### src/rtl/j1_uart_io_if.sv
// j1_uart_io_if: j1 I/O bus between the core (master) and the UART peripheral (slave)
// Signals: io_rd/io_wr one-cycle strobes, mem_addr address, dout write data, io_din read data.
interface j1_uart_io_if;
  logic        io_rd;
  logic        io_wr;
  logic [15:0] mem_addr;
  logic [15:0] dout;
  logic [15:0] io_din;
  modport master(output io_rd, io_wr, mem_addr, dout, input io_din);
  modport slave(input io_rd, io_wr, mem_addr, dout, output io_din);
endinterface

### src/rtl/j1_uart_io.sv
// j1_uart_io: memory-mapped 8N1 UART (TX, mid-bit RX, RX FIFO) on the j1 I/O bus
// Ports: clk, resetq (sync active-low), bus (j1_uart_io_if.slave), uart_rx (async in), uart_tx (idle high).
// Registers: DATA at mem_addr[12], STATUS {frame_err, overrun, tx_ready, rx_valid} at mem_addr[13].
// Optional macro J1UART_LOOPBACK_EN adds CTRL at mem_addr[14]; bit0 loops uart_tx back into the receiver.
module j1_uart_io #(
  parameter int CLKDIV   = 104,
  parameter int RX_DEPTH = 4
) (
  input  logic          clk,
  input  logic          resetq,
  j1_uart_io_if.slave   bus,
  input  logic          uart_rx,
  output logic          uart_tx
);
  localparam int CW = $clog2(CLKDIV) + 1;
  localparam int AW = $clog2(RX_DEPTH);
  localparam logic [CW-1:0] LOAD = CW'(CLKDIV - 1);
  localparam logic [CW-1:0] HALF = CW'(CLKDIV / 2 - 1);
  localparam logic [CW-1:0] CNT1 = CW'(1);
  localparam logic [AW:0]   PTR1 = (AW + 1)'(1);
  typedef enum logic [1:0] {IDLE, START, DATA, STOP} state_t;
  state_t tx_state, tx_next, rx_state, rx_next;
  logic [CW-1:0] tx_cnt, tx_cnt_n, rx_cnt, rx_cnt_n;
  logic [2:0] tx_bit, tx_bit_n, rx_bit, rx_bit_n;
  logic [7:0] tx_sh, tx_sh_n, rx_sh, rx_sh_n;
  logic [2:0] sync;
  logic [7:0] fifo [RX_DEPTH];
  logic [AW:0] wp, rp;
  logic overrun, frame_err, push, bad_stop, rx_in;
  logic sel_data, sel_stat, pop, clr, empty, full, do_push, rx_bit_in;
  logic [15:0] ctrl_din;
  logic unused;
  assign sel_data = bus.mem_addr[12];
  assign sel_stat = !bus.mem_addr[12] && bus.mem_addr[13];
  assign empty = wp == rp;
  assign full = (wp[AW] != rp[AW]) && (wp[AW-1:0] == rp[AW-1:0]);
  assign pop = bus.io_rd && sel_data && !empty;
  assign clr = bus.io_rd && sel_stat;
  // A push into a full FIFO still lands when the head is popped at the same edge.
  assign do_push = push && (!full || pop);
  // sync[1] is the synchronized line; sync[2] is its previous value for edge detection.
  assign rx_bit_in = sync[1];
  assign unused = ^{bus.mem_addr[15:14], bus.mem_addr[11:0], bus.dout[15:8]};
`ifdef J1UART_LOOPBACK_EN
  logic loop, sel_ctrl;
  assign sel_ctrl = !bus.mem_addr[12] && !bus.mem_addr[13] && bus.mem_addr[14];
  assign ctrl_din = sel_ctrl ? {15'h0000, loop} : 16'h0000;
  assign rx_in = loop ? uart_tx : uart_rx;
  always_ff @(posedge clk)
    if (!resetq) loop <= 1'b0;
    else if (bus.io_wr && sel_ctrl) loop <= bus.dout[0];
`else
  assign ctrl_din = 16'h0000;
  assign rx_in = uart_rx;
`endif
  assign bus.io_din = sel_data ? (empty ? 16'h0000 : {8'h00, fifo[rp[AW-1:0]]}) :
                      sel_stat ? {12'h000, frame_err, overrun, tx_state == IDLE, !empty} : ctrl_din;
  assign uart_tx = (tx_state == START) ? 1'b0 : (tx_state == DATA) ? tx_sh[0] : 1'b1;
  always_comb begin
    tx_next = tx_state;
    tx_cnt_n = tx_cnt - CNT1;
    tx_bit_n = tx_bit;
    tx_sh_n = tx_sh;
    case (tx_state)
      IDLE: begin
        tx_cnt_n = LOAD;
        if (bus.io_wr && sel_data) begin
          tx_next = START;
          tx_sh_n = bus.dout[7:0];
        end
      end
      START: if (tx_cnt == '0) begin
        tx_next = DATA;
        tx_cnt_n = LOAD;
        tx_bit_n = 3'd0;
      end
      DATA: if (tx_cnt == '0) begin
        tx_next = (tx_bit == 3'd7) ? STOP : DATA;
        tx_cnt_n = LOAD;
        tx_bit_n = tx_bit + 3'd1;
        tx_sh_n = tx_sh >> 1;
      end
      STOP: if (tx_cnt == '0) tx_next = IDLE;
    endcase
  end
  always_comb begin
    rx_next = rx_state;
    rx_cnt_n = rx_cnt - CNT1;
    rx_bit_n = rx_bit;
    rx_sh_n = rx_sh;
    push = 1'b0;
    bad_stop = 1'b0;
    case (rx_state)
      IDLE: begin
        rx_cnt_n = HALF;
        if (sync[2] && !sync[1]) rx_next = START;
      end
      START: if (rx_cnt == '0) begin
        rx_next = rx_bit_in ? IDLE : DATA;
        rx_cnt_n = LOAD;
        rx_bit_n = 3'd0;
      end
      DATA: if (rx_cnt == '0) begin
        rx_next = (rx_bit == 3'd7) ? STOP : DATA;
        rx_cnt_n = LOAD;
        rx_bit_n = rx_bit + 3'd1;
        rx_sh_n = {rx_bit_in, rx_sh[7:1]};
      end
      STOP: if (rx_cnt == '0) begin
        rx_next = IDLE;
        push = rx_bit_in;
        bad_stop = !rx_bit_in;
      end
    endcase
  end
  always_ff @(posedge clk)
    if (!resetq) begin
      tx_state <= IDLE;
      rx_state <= IDLE;
      tx_cnt <= '0;
      rx_cnt <= '0;
      tx_bit <= 3'd0;
      rx_bit <= 3'd0;
      tx_sh <= 8'h00;
      rx_sh <= 8'h00;
      sync <= 3'b111;
      wp <= '0;
      rp <= '0;
      overrun <= 1'b0;
      frame_err <= 1'b0;
    end else begin
      tx_state <= tx_next;
      rx_state <= rx_next;
      tx_cnt <= tx_cnt_n;
      rx_cnt <= rx_cnt_n;
      tx_bit <= tx_bit_n;
      rx_bit <= rx_bit_n;
      tx_sh <= tx_sh_n;
      rx_sh <= rx_sh_n;
      sync <= {sync[1:0], rx_in};
      wp <= do_push ? wp + PTR1 : wp;
      rp <= pop ? rp + PTR1 : rp;
      overrun <= (overrun && !clr) || (push && full && !pop);
      frame_err <= (frame_err && !clr) || bad_stop;
    end
  always_ff @(posedge clk)
    if (resetq && do_push) fifo[wp[AW-1:0]] <= rx_sh;
endmodule

### src/flat_wrapper.sv
// flat-port wrapper written by rule: the top's interface ports become plain ports
module j1_uart_io_flat 
#(
  parameter int CLKDIV   = 104,
  parameter int RX_DEPTH = 4
)
  (clk, resetq, uart_rx, uart_tx, bus_io_rd, bus_io_wr, bus_mem_addr, bus_dout, bus_io_din);
  j1_uart_io_if bus_i ();
  input  logic clk;
  input  logic resetq;
  input  logic uart_rx;
  output logic uart_tx;
  input wire logic [$bits(bus_i.io_rd)-1:0] bus_io_rd;
  input wire logic [$bits(bus_i.io_wr)-1:0] bus_io_wr;
  input wire logic [$bits(bus_i.mem_addr)-1:0] bus_mem_addr;
  input wire logic [$bits(bus_i.dout)-1:0] bus_dout;
  output wire logic [$bits(bus_i.io_din)-1:0] bus_io_din;
  assign bus_i.io_rd = bus_io_rd;
  assign bus_i.io_wr = bus_io_wr;
  assign bus_i.mem_addr = bus_mem_addr;
  assign bus_i.dout = bus_dout;
  assign bus_io_din = bus_i.io_din;
  j1_uart_io #(.CLKDIV(CLKDIV), .RX_DEPTH(RX_DEPTH)) u_core (.clk(clk), .resetq(resetq), .bus(bus_i), .uart_rx(uart_rx), .uart_tx(uart_tx));
endmodule
### config.mk
export PLATFORM = ihp-sg13g2
export DESIGN_NAME = j1_uart_io_flat
export DESIGN_NICKNAME = d
export VERILOG_FILES = /design/src/rtl/j1_uart_io_if.sv /design/src/rtl/j1_uart_io.sv /design/src/flat_wrapper.sv
export SDC_FILE = /design/constraint.sdc
export NUM_CORES = 1
export LEC_CHECK = 0
export BUFFER_PORTS_ARGS = -buffer_cell sg13g2_buf_2
export CAP_MARGIN = 20
export CORE_ASPECT_RATIO = 2
export CORE_MARGIN = 20
export CORE_UTILIZATION = 58
export CTS_CLUSTER_DIAMETER = 200
export CTS_CLUSTER_SIZE = 5
export DETAILED_ROUTE_END_ITERATION = 8
export PLACE_DENSITY = 0.9
export SLEW_MARGIN = 5
export SYNTH_ARGS = -nofsm -noshare
export SYNTH_HDL_FRONTEND = slang
export SYNTH_SLANG_ARGS = --single-unit
### constraint.sdc
create_clock -name clk -period 1.45 [get_ports clk]
set_clock_uncertainty 0.05 [all_clocks]
set_input_delay 0.0725 -clock clk [delete_from_list [all_inputs] [get_ports clk]]
set_output_delay 0.0725 -clock clk [all_outputs]
set_load 0.1 [all_outputs]
==> results.ini, run 1 <==
[cells_and_area]
num-nets-final = 609
area.growth.synth_to_final_pct = 23.70
drive_gt1_share_pct = 10.54
num_antenna_cells = 0
fin_area_sq_um = 9954

[pwr]
power.total_mw = 6.342
sw_frac_of_total_pct = 17.64
leakage_nw = 292.6
p_clk_share_pct = 38.3
ir_worst_vdd_v = 0.01190
combPwrFrac_pct = 8.0
powerDensity_nw_per_um2 = 637.2
p_seq_share_pct = 53.7
cell_internal_pwr_mw = 5.223
power.switching_mw = 1.119

[worst_hold_path]
holdPathStages = 4
hold_path.startpoint = bus_io_wr
hold_end = u_core.tx_sh[7]
hp-class = primary input to flip-flop

[sta]
finalCriticalPeriod_ps = 1359
timing.setup.tns_ps = 0
finalCritPeriodShare_pct = 93.74
rsz0062_at_grt = false
finalMaxSlewViolations = 0
timing.fmax_ghz = 0.7357
relSlewSlack_pct = 86.59
fanout_violations = 1
final-setup-viol-count = 0
worst_pin_slew_ps = 336.3
finalHoldViolCount = 0
timing.hold.ws_ps = 37.31

[synth]
synth_area_leaders = dfrbpq_1 53%, mux2_1 7.9%, a21oi_1 4.3%
synthCells = 427
syn_area_sq_um = 8047
ys_seq_elements = 87
yosysMostFrequentCell = dfrbpq_1
synth_cell_type_count = 34
synthTopCellsByCount = 87 x dfrbpq_1, 38 x a21oi_1, 35 x mux2_1
synth_ff_type = dfrbpq_1
yosysSeqAreaShare_pct = 52.97
synth.avg_cell_area_sq_um = 18.85
synth_warnings = 1
yosysTopAreaCell = dfrbpq_1
synth_top_area_share_pct = 52.97

[worst_setup_path]
reg2reg_from = u_core.rx_cnt[0]
worstSetupEndpointType = flip-flop
path_max_fanout = 8
crit_start = u_core.rx_cnt[0]
critPathKind = flip-flop to flip-flop
ff2ff_setup_slack_ps = 90
required_ps = 1570
r2r_cells = 5
cp.arrival_ps = 1480
startpoint_type = flip-flop
worst_r2r_endpoint = u_core.fifo[2][6]

[run_status]
status = complete, but fails checks
violations = max-fanout violations

[place]
gp_congestion = 0.5300
placed_area_sq_um = 8862
place_hpwl_um = 10730
port-buffer-count = 23

[drt]
drc = 0
viasPerCell = 6.263
first_pass_iters = 4
wl_um = 14720
vias = 3626
wl_per_cell_um = 25.42
ant_nets = 0
drt_iter0_drc = 229

[die]
die_area_sq_um = 25470
fp.dieW_um = 123.3
num_rows = 43
die_y_um = 206.6
start_util_pct = 59.62
ios = 54
well_tap_count = 0
core-area_sq_um = 13500

[clocking]
tritoncts = built
clockBufferDepth = 2
root_buffer = buf_8
cts.sinks = 87
clock_latency_ps = 300
cts_made_buffers = 17
clkTransAtPathRegs_ps = 30
htree_levels = 4

[flow_run]
drv_cap = 0

[global_route]
antenna_found_initial = 0
grt.overflow.total = 0
grt_pass1_vias = 3429
grt_pass1_wl_um = 23280
grt_start_max_net_pins = 17
grtUsageTotal_pct = 8.360

-- worst max-delay path: stages (launching register included) --
cell and delay, ps:
dfrbpq_1 230, or4_1 270, nor3_2 180, nand4_1 170, buf_4 160, mux2_1 160
-- per-layer routing --
layer / vias to the layer above / routed length, um / track usage [%]
Metal4: 2 / 1168 / 0.2260
Metal5: - / 13 / 0
Metal2: 1674 / 8593 / 26.03
Metal1: 1785 / - / -
Metal3: 165 / 4943 / 9.563
-- worst max path at each step --
| stage | endpoint | slack, ps |
|---|---|---|
| CTS | bus_io_din[4] | -9 |
| floorplan | bus_io_din[4] | 5 |
| detailed placement | u_core.fifo[0][2] | 110 |
| global route | bus_io_din[1] | 4 |
| global placement | u_core.fifo[0][2] | 120 |
| finish | u_core.fifo[2][6] | 90 |
-- placed cells by master, fill, tap and decap left out, drive strengths merged --
master / netlist / routed
tiehi: 1 / 87
dfrbpq: 87 / 87
buf: 39 / 79
a21oi: 38 / 38
mux2: 35 / 35
inv: 20 / 29
o21ai: 28 / 28
nand2: 23 / 23
nand2b: 19 / 19
nand3: 15 / 15
nor2b: 15 / 15
nor3: 15 / 15
nor2: 15 / 15
nand4: 12 / 12
dlygate4sd3: 0 / 10
xnor2: 9 / 9
a221oi: 9 / 9
mux4: 8 / 8
tielo: 1 / 8
nor4: 8 / 8
and2: 7 / 7
and3: 5 / 5
a22oi: 5 / 5
or4: 4 / 4
nand3b: 3 / 3
or3: 2 / 2
and4: 2 / 2
xor2: 2 / 2
-- power groups by stage --
stage,logic [mW],registers (mW),clock network (mW)
after floorplan,0.429,3.38,0
after global placement,0.453,3.43,0
after detailed placement,0.461,3.43,0
after CTS,0.486,3.40,2.45
after global routing,0.542,3.41,2.54
final,0.506,3.41,2.43
-- repair_timing --
| item | CTS | global route |
|---|---|---|
| gates resized for setup | 13 | 6 |
| pin swaps | 0 | 3 |
| hold buffers | 10 | 0 |
| setup buffers | 0 | 3 |
| setup endpoints to repair | 7 | 29 |
| endpoints found under the hold margin | 11 | 0 |
-- sequential cells by signal (all words and copies together) (netlist names), named ones only --
register / cells
u_core.fifo: 32
u_core.rx_cnt: 8
u_core.rx_sh: 8
u_core.tx_cnt: 8
u_core.tx_sh: 8
u_core.rp: 3
u_core.rx_bit: 3
u_core.sync: 3
u_core.tx_bit: 3
u_core.wp: 3
u_core.rx_state: 2
u_core.tx_state: 2
u_core.frame_err: 1
u_core.overrun: 1
-- cell families after synthesis --
kind of cell              share of synthesized area [%]
AOI/OAI and AO/OA                                 9.739
xor gates and xnor gates                          1.984
buffers and inverters                             5.795
DFF                                               52.97
muxes                                             11.68
other                                            0.1804
and+or+nand+nor                                   17.66
-- cell type report --
| type | instances | area (sq um) |
|---|---|---|
| clock buffers | 17 | 749.3 |
| clock inverters | 9 | 48.99 |
| fillers | 548 | 3544 |
| inverters | 20 | 108.9 |
| multi-input cells | 279 | 3317 |
| flip-flops and latches | 87 | 4267 |
| tie cells | 95 | 689.5 |
| repair buffers | 72 | 772.9 |
-- metrics by stage --
| step | utilization (%) | setup WS [ps] | cells |
|---|---|---|---|
| floorplan | - | 4.747 | 520 |
| detailed placement | 65.65 | 110.1 | 540 |
| finish | 73.75 | 90.81 | 579 |
| global route | 73.75 | 4.054 | 579 |
| global placement | 65.65 | 120.6 | 540 |
| CTS | 73.42 | -9.030 | 576 |
(Power assumes the default switching activity.)
==> run 2, diff against run 1 <==
CORE_UTILIZATION = 48   (was 58)
PLACE_DENSITY = 0.77   (was 0.9)
==> results.ini, run 2 (same netlist as run 1, synthesis figures left out) <==
[pwr]
p_seq_share_pct = 53.5
powerDensity_nw_per_um2 = 637.6
p_clk_share_pct = 38.0
combPwrFrac_pct = 8.4
cell_internal_pwr_mw = 5.248
ir_worst_vdd_v = 0.004366
power.switching_mw = 1.113
sw_frac_of_total_pct = 17.50
power.total_mw = 6.361
leakage_nw = 455.3

[worst_setup_path]
required_ps = 1330
max_stage_delay_ps = 220
path_delay_family = simple AND/OR/NAND/NOR gates
path_max_fanout = 8
critPathKind = flip-flop to primary output
cp.arrival_ps = 1280
worstPathCellList = xnor2_1, nand3_1, buf_4, nand2_1, nor2b_1, buf_8
crit_buf_inv = 2
startpoint_type = flip-flop
crit_slowest_cell = dfrbpq_2
worstSetupEndpointType = primary output

[clocking]
cts.sinks = 87
tritoncts = built
htree_levels = 4
clockBufferDepth = 2
clock_latency_ps = 300
cts_made_buffers = 17
root_buffer = buf_8
clkTransAtPathRegs_ps = 30

[drt]
drt-metal2-wl_um = 8388
vias = 3427
ant_nets = 0
wl_per_cell_um = 23.98
wl_um = 13910
wl_metal3_um = 4957
drc = 0
drt_iter0_drc = 172
viasPerCell = 5.909
metal4_length_um = 564
first_pass_iters = 4

[sta]
timing.setup.tns_ps = 0
fin_ws_ps = 46.07
finalCritPeriodShare_pct = 96.82
finalHoldViolCount = 0
finalCriticalPeriod_ps = 1404
finalMaxSlewViolations = 0
worst_pin_slew_ps = 319.1
final-setup-viol-count = 0
relSlewSlack_pct = 87.27
fanout_violations = 1
timing.fmax_ghz = 0.7123
rsz0062_at_grt = true

[cells_and_area]
final_common_cell = tiehi
drive_gt1_share_pct = 11.03
mostFrequentLayoutCells = 87 x tiehi, 82 x dfrbpq_1, 37 x a21oi_1
final_util_pct = 61.58
num-nets-final = 610
fill_cells = 785
num_antenna_cells = 0
fin_area_sq_um = 9977
area.growth.synth_to_final_pct = 23.99
largest_reg_flops = 32

[place]
place_hpwl_um = 10300
dpl_worst_slack_ps = 105.8
placed_area_sq_um = 8858
port-buffer-count = 23
gp_congestion = 0.4985

[die]
well_tap_count = 0
start_util_pct = 49.66
num_rows = 47
core-area_sq_um = 16200
fp.dieW_um = 131.6
die_y_um = 223.1
die_area_sq_um = 29350
ios = 54

[flow_run]
drv_cap = 0

[global_route]
metal4_usage_pct = 0.1148
grt.overflow.total = 0
grt_start_max_net_pins = 17
grtUsageTotal_pct = 6.771
grt_util_metal3_pct = 8.446
grt_pass1_wl_um = 21850
busiest_layer = Metal2
use_metal2_pct = 20.23
antenna_found_initial = 0
grt_pass1_vias = 3365

[run_status]
violations = max-fanout violations
status = complete, but fails checks

[worst_hold_path]
hp-class = primary input to flip-flop

-- run 2: cell types whose count changed in the layout (fill, tap and decap cells not counted), sizes merged --
cell / before / now
buf: 79 / 80
-- run 2: timing repair --
action | in CTS | in global routing
endpoints found under the hold margin | 11 | 0
setup buffers | 2 | 3
pin swaps | 1 | 3
setup endpoints to repair | 7 | 8
gates resized for setup | 12 | 7
hold buffers | 10 | 0
-- run 2: metrics by stage --
step           cells  hold slack [ps]
2_1_floorplan    520            119.3
3_5_place_dp     539            202.3
3_3_place_gp     539            199.9
4_1_cts          577            28.77
5_1_grt          580            18.31
6_report         580            35.97
-- run 2: power by group through the flow --
stage | clock (mW) | combinational, mW | sequential, mW
2_1_floorplan | 0 | 0.429 | 3.38
3_3_place_gp | 0 | 0.457 | 3.43
3_5_place_dp | 0 | 0.464 | 3.43
4_1_cts | 2.46 | 0.515 | 3.40
5_1_grt | 2.56 | 0.575 | 3.41
6_report | 2.42 | 0.535 | 3.41
-- run 2: final cells by class --
type,count,area (sq um),area share (%)
sequential,87,4271,42.81
multi-input combinational,279,3309,33.17
timing repair buffer,73,800.2,8.020
clock buffer,17,749.3,7.510
tie,95,689.5,6.910
inverter,20,108.9,1.091
clock inverter,9,48.99,0.4910
-- run 2: worst paths after layout --
path	start	to	slack (ps)	depth (start not counted)
min	bus_mem_addr[13]	u_core.overrun	40	4
max reg2reg	u_core.rx_cnt[0]	u_core.wp[1]	100	5
min reg2reg	u_core.sync[0]	u_core.sync[1]	230	1
max	u_core.wp[0]	bus_io_din[4]	50	6
-- run 2: tightest hold or removal path: cells and delay by family --
family                 cells  cell delay, ps
AOI/OAI and AO/OA          1              70
buffers and inverters      1              60
and+or+nand+nor            2             120
-- run 2: per-layer routing --
layer / vias up / part of all wire, %
Metal2: 1531 / 60
Metal5: - / 0
Metal4: 0 / 4.1
Metal1: 1786 / -
Metal3: 110 / 36
==> run 3, diff against run 2 <==
CORE_UTILIZATION = 58   (was 48)
CTS_BUF_LIST = sg13g2_buf_16   (was unset)
PLACE_DENSITY = 0.9   (was 0.77)
==> results.ini, run 3 (same netlist as run 1, synthesis figures left out) <==
[place]
port-buffer-count = 23
placed_area_sq_um = 8862
place_hpwl_um = 10730
gp_congestion = 0.5300
dp.cells = 540

[cells_and_area]
num_antenna_cells = 0
mostFrequentLayoutCells = 87 x dfrbpq_1, 87 x tiehi, 37 x a21oi_1
largest_reg_flops = 32
fin_area_sq_um = 9774
fin_cells = 569
fill_cells = 588
num-nets-final = 599
final_util_pct = 72.42
area.growth.synth_to_final_pct = 21.47
drive_gt1_share_pct = 9.666

[clocking]
root_buffer = buf_16
tritoncts = built
clockBufferDepth = 2
htree_levels = 4
cts_made_buffers = 17
clock_latency_ps = 220
clkTransAtPathRegs_ps = 20
cts.sinks = 87

[sta]
finalCritPeriodShare_pct = 94.98
timing.fmax_ghz = 0.7261
relSlewSlack_pct = 86.55
final-setup-viol-count = 0
finalMaxSlewViolations = 0
finalCriticalPeriod_ps = 1377
finalHoldViolCount = 0
worst_pin_slew_ps = 337.1
fanout_violations = 1

[worst_setup_path]
cp.arrival_ps = 1250
startpoint_type = flip-flop
crit_start = u_core.wp[0]
worst_r2r_endpoint = u_core.fifo[2][6]
r2r_cells = 5
path_max_fanout = 8
reg2reg_from = u_core.rx_cnt[0]
worstSetupEndpointType = primary output
ff2ff_setup_slack_ps = 120
path_delay_family = simple AND/OR/NAND/NOR gates
crit_slowest_cell = dfrbpq_1
crit_buf_inv = 1
required_ps = 1330
max_stage_delay_ps = 260
critPathKind = flip-flop to primary output
worstPathCellList = xnor2_1, nand3_1, nand2_1, nor2b_1, buf_2

[global_route]
grt_pass1_wl_um = 22830
grt.overflow.total = 0
grt_pass1_vias = 3413
grtUsageTotal_pct = 8.180
antenna_found_initial = 0
grt_start_max_net_pins = 17

[drt]
first_pass_iters = 5
drc = 0
ant_nets = 0
vias = 3627
wl_um = 14530
viasPerCell = 6.374
wl_per_cell_um = 25.54
drt_iter0_drc = 305

[die]
die_area_sq_um = 25470
fp.dieW_um = 123.3
well_tap_count = 0
die_y_um = 206.6
start_util_pct = 59.62
ios = 54
num_rows = 43
core-area_sq_um = 13500

[flow_run]
drv_cap = 0

[worst_hold_path]
hold_end = u_core.tx_sh[2]
hold_path.startpoint = bus_dout[2]
holdPathStages = 3
hp-class = primary input to flip-flop

[run_status]
status = complete, but fails checks
violations = max-fanout violations

[pwr]
leakage_nw = 294.3
powerDensity_nw_per_um2 = 649.1
ir_worst_vdd_v = 0.008672

run 3: area by class of cell:
class | instances | area [sq um] | area share [%]
multi-input cells | 279 | 3309 | 33.86
flip-flops and latches | 87 | 4262 | 43.61
inverters | 20 | 108.9 | 1.114
repair buffers | 62 | 584.2 | 5.977
clock inverters | 9 | 48.99 | 0.5012
tie cells | 95 | 689.5 | 7.054
clock buffers | 17 | 771.1 | 7.889
run 3: how the worst max path moves through the flow:
stage	to	slack [ps]	depth (start not counted)
final	bus_io_din[4]	70	5
after global routing	bus_io_din[6]	-40	5
after CTS	bus_io_din[7]	30	5
after detailed placement	u_core.fifo[0][2]	110	5
after global placement	u_core.fifo[0][2]	120	5
after floorplan	bus_io_din[4]	5	6
run 3: stage by stage:
| stage | setup TNS [ps] | power [mW] | hold slack (ps) | worst slack (ps) |
|---|---|---|---|---|
| after global placement | 0 | 3.878 | 195.1 | 120.6 |
| final | 0 | 6.344 | 25.64 | 72.80 |
| after detailed placement | 0 | 3.890 | 191.8 | 110.1 |
| after floorplan | 0 | 3.806 | 119.3 | 4.747 |
| after CTS | 0 | 6.362 | 8.296 | 30.77 |
| after global routing | -82.79 | 6.501 | 18.95 | -37.81 |
run 3: worst min-delay path: stages:
cell,delay [ps]
buf_2,60
o21ai_1,90
a221oi_1,40
run 3: what timing repair did:
action                                 in CTS  in global routing
setup buffers                               0                  1
endpoints found under the hold margin       2                  0
hold buffers                                2                  0
gates resized for setup                     0                  9
setup endpoints to repair                   0                 39
run 3: metal layers:
metal | GRT usage [%] | wire length, um | vias up
Metal5 | 0 | 0 | -
Metal2 | 25.24 | 8627 | 1695
Metal1 | - | - | 1769
Metal4 | 0.3202 | 1016 | 0
Metal3 | 9.453 | 4888 | 163
run 3: power breakdown:
group / total (mW) / internal (mW) / switching, mW
logic: 0.482 / 0.201 / 0.280
clock network: 2.46 / 1.71 / 0.748
registers: 3.41 / 3.33 / 0.0721
total: 6.34 / 5.24 / 1.10
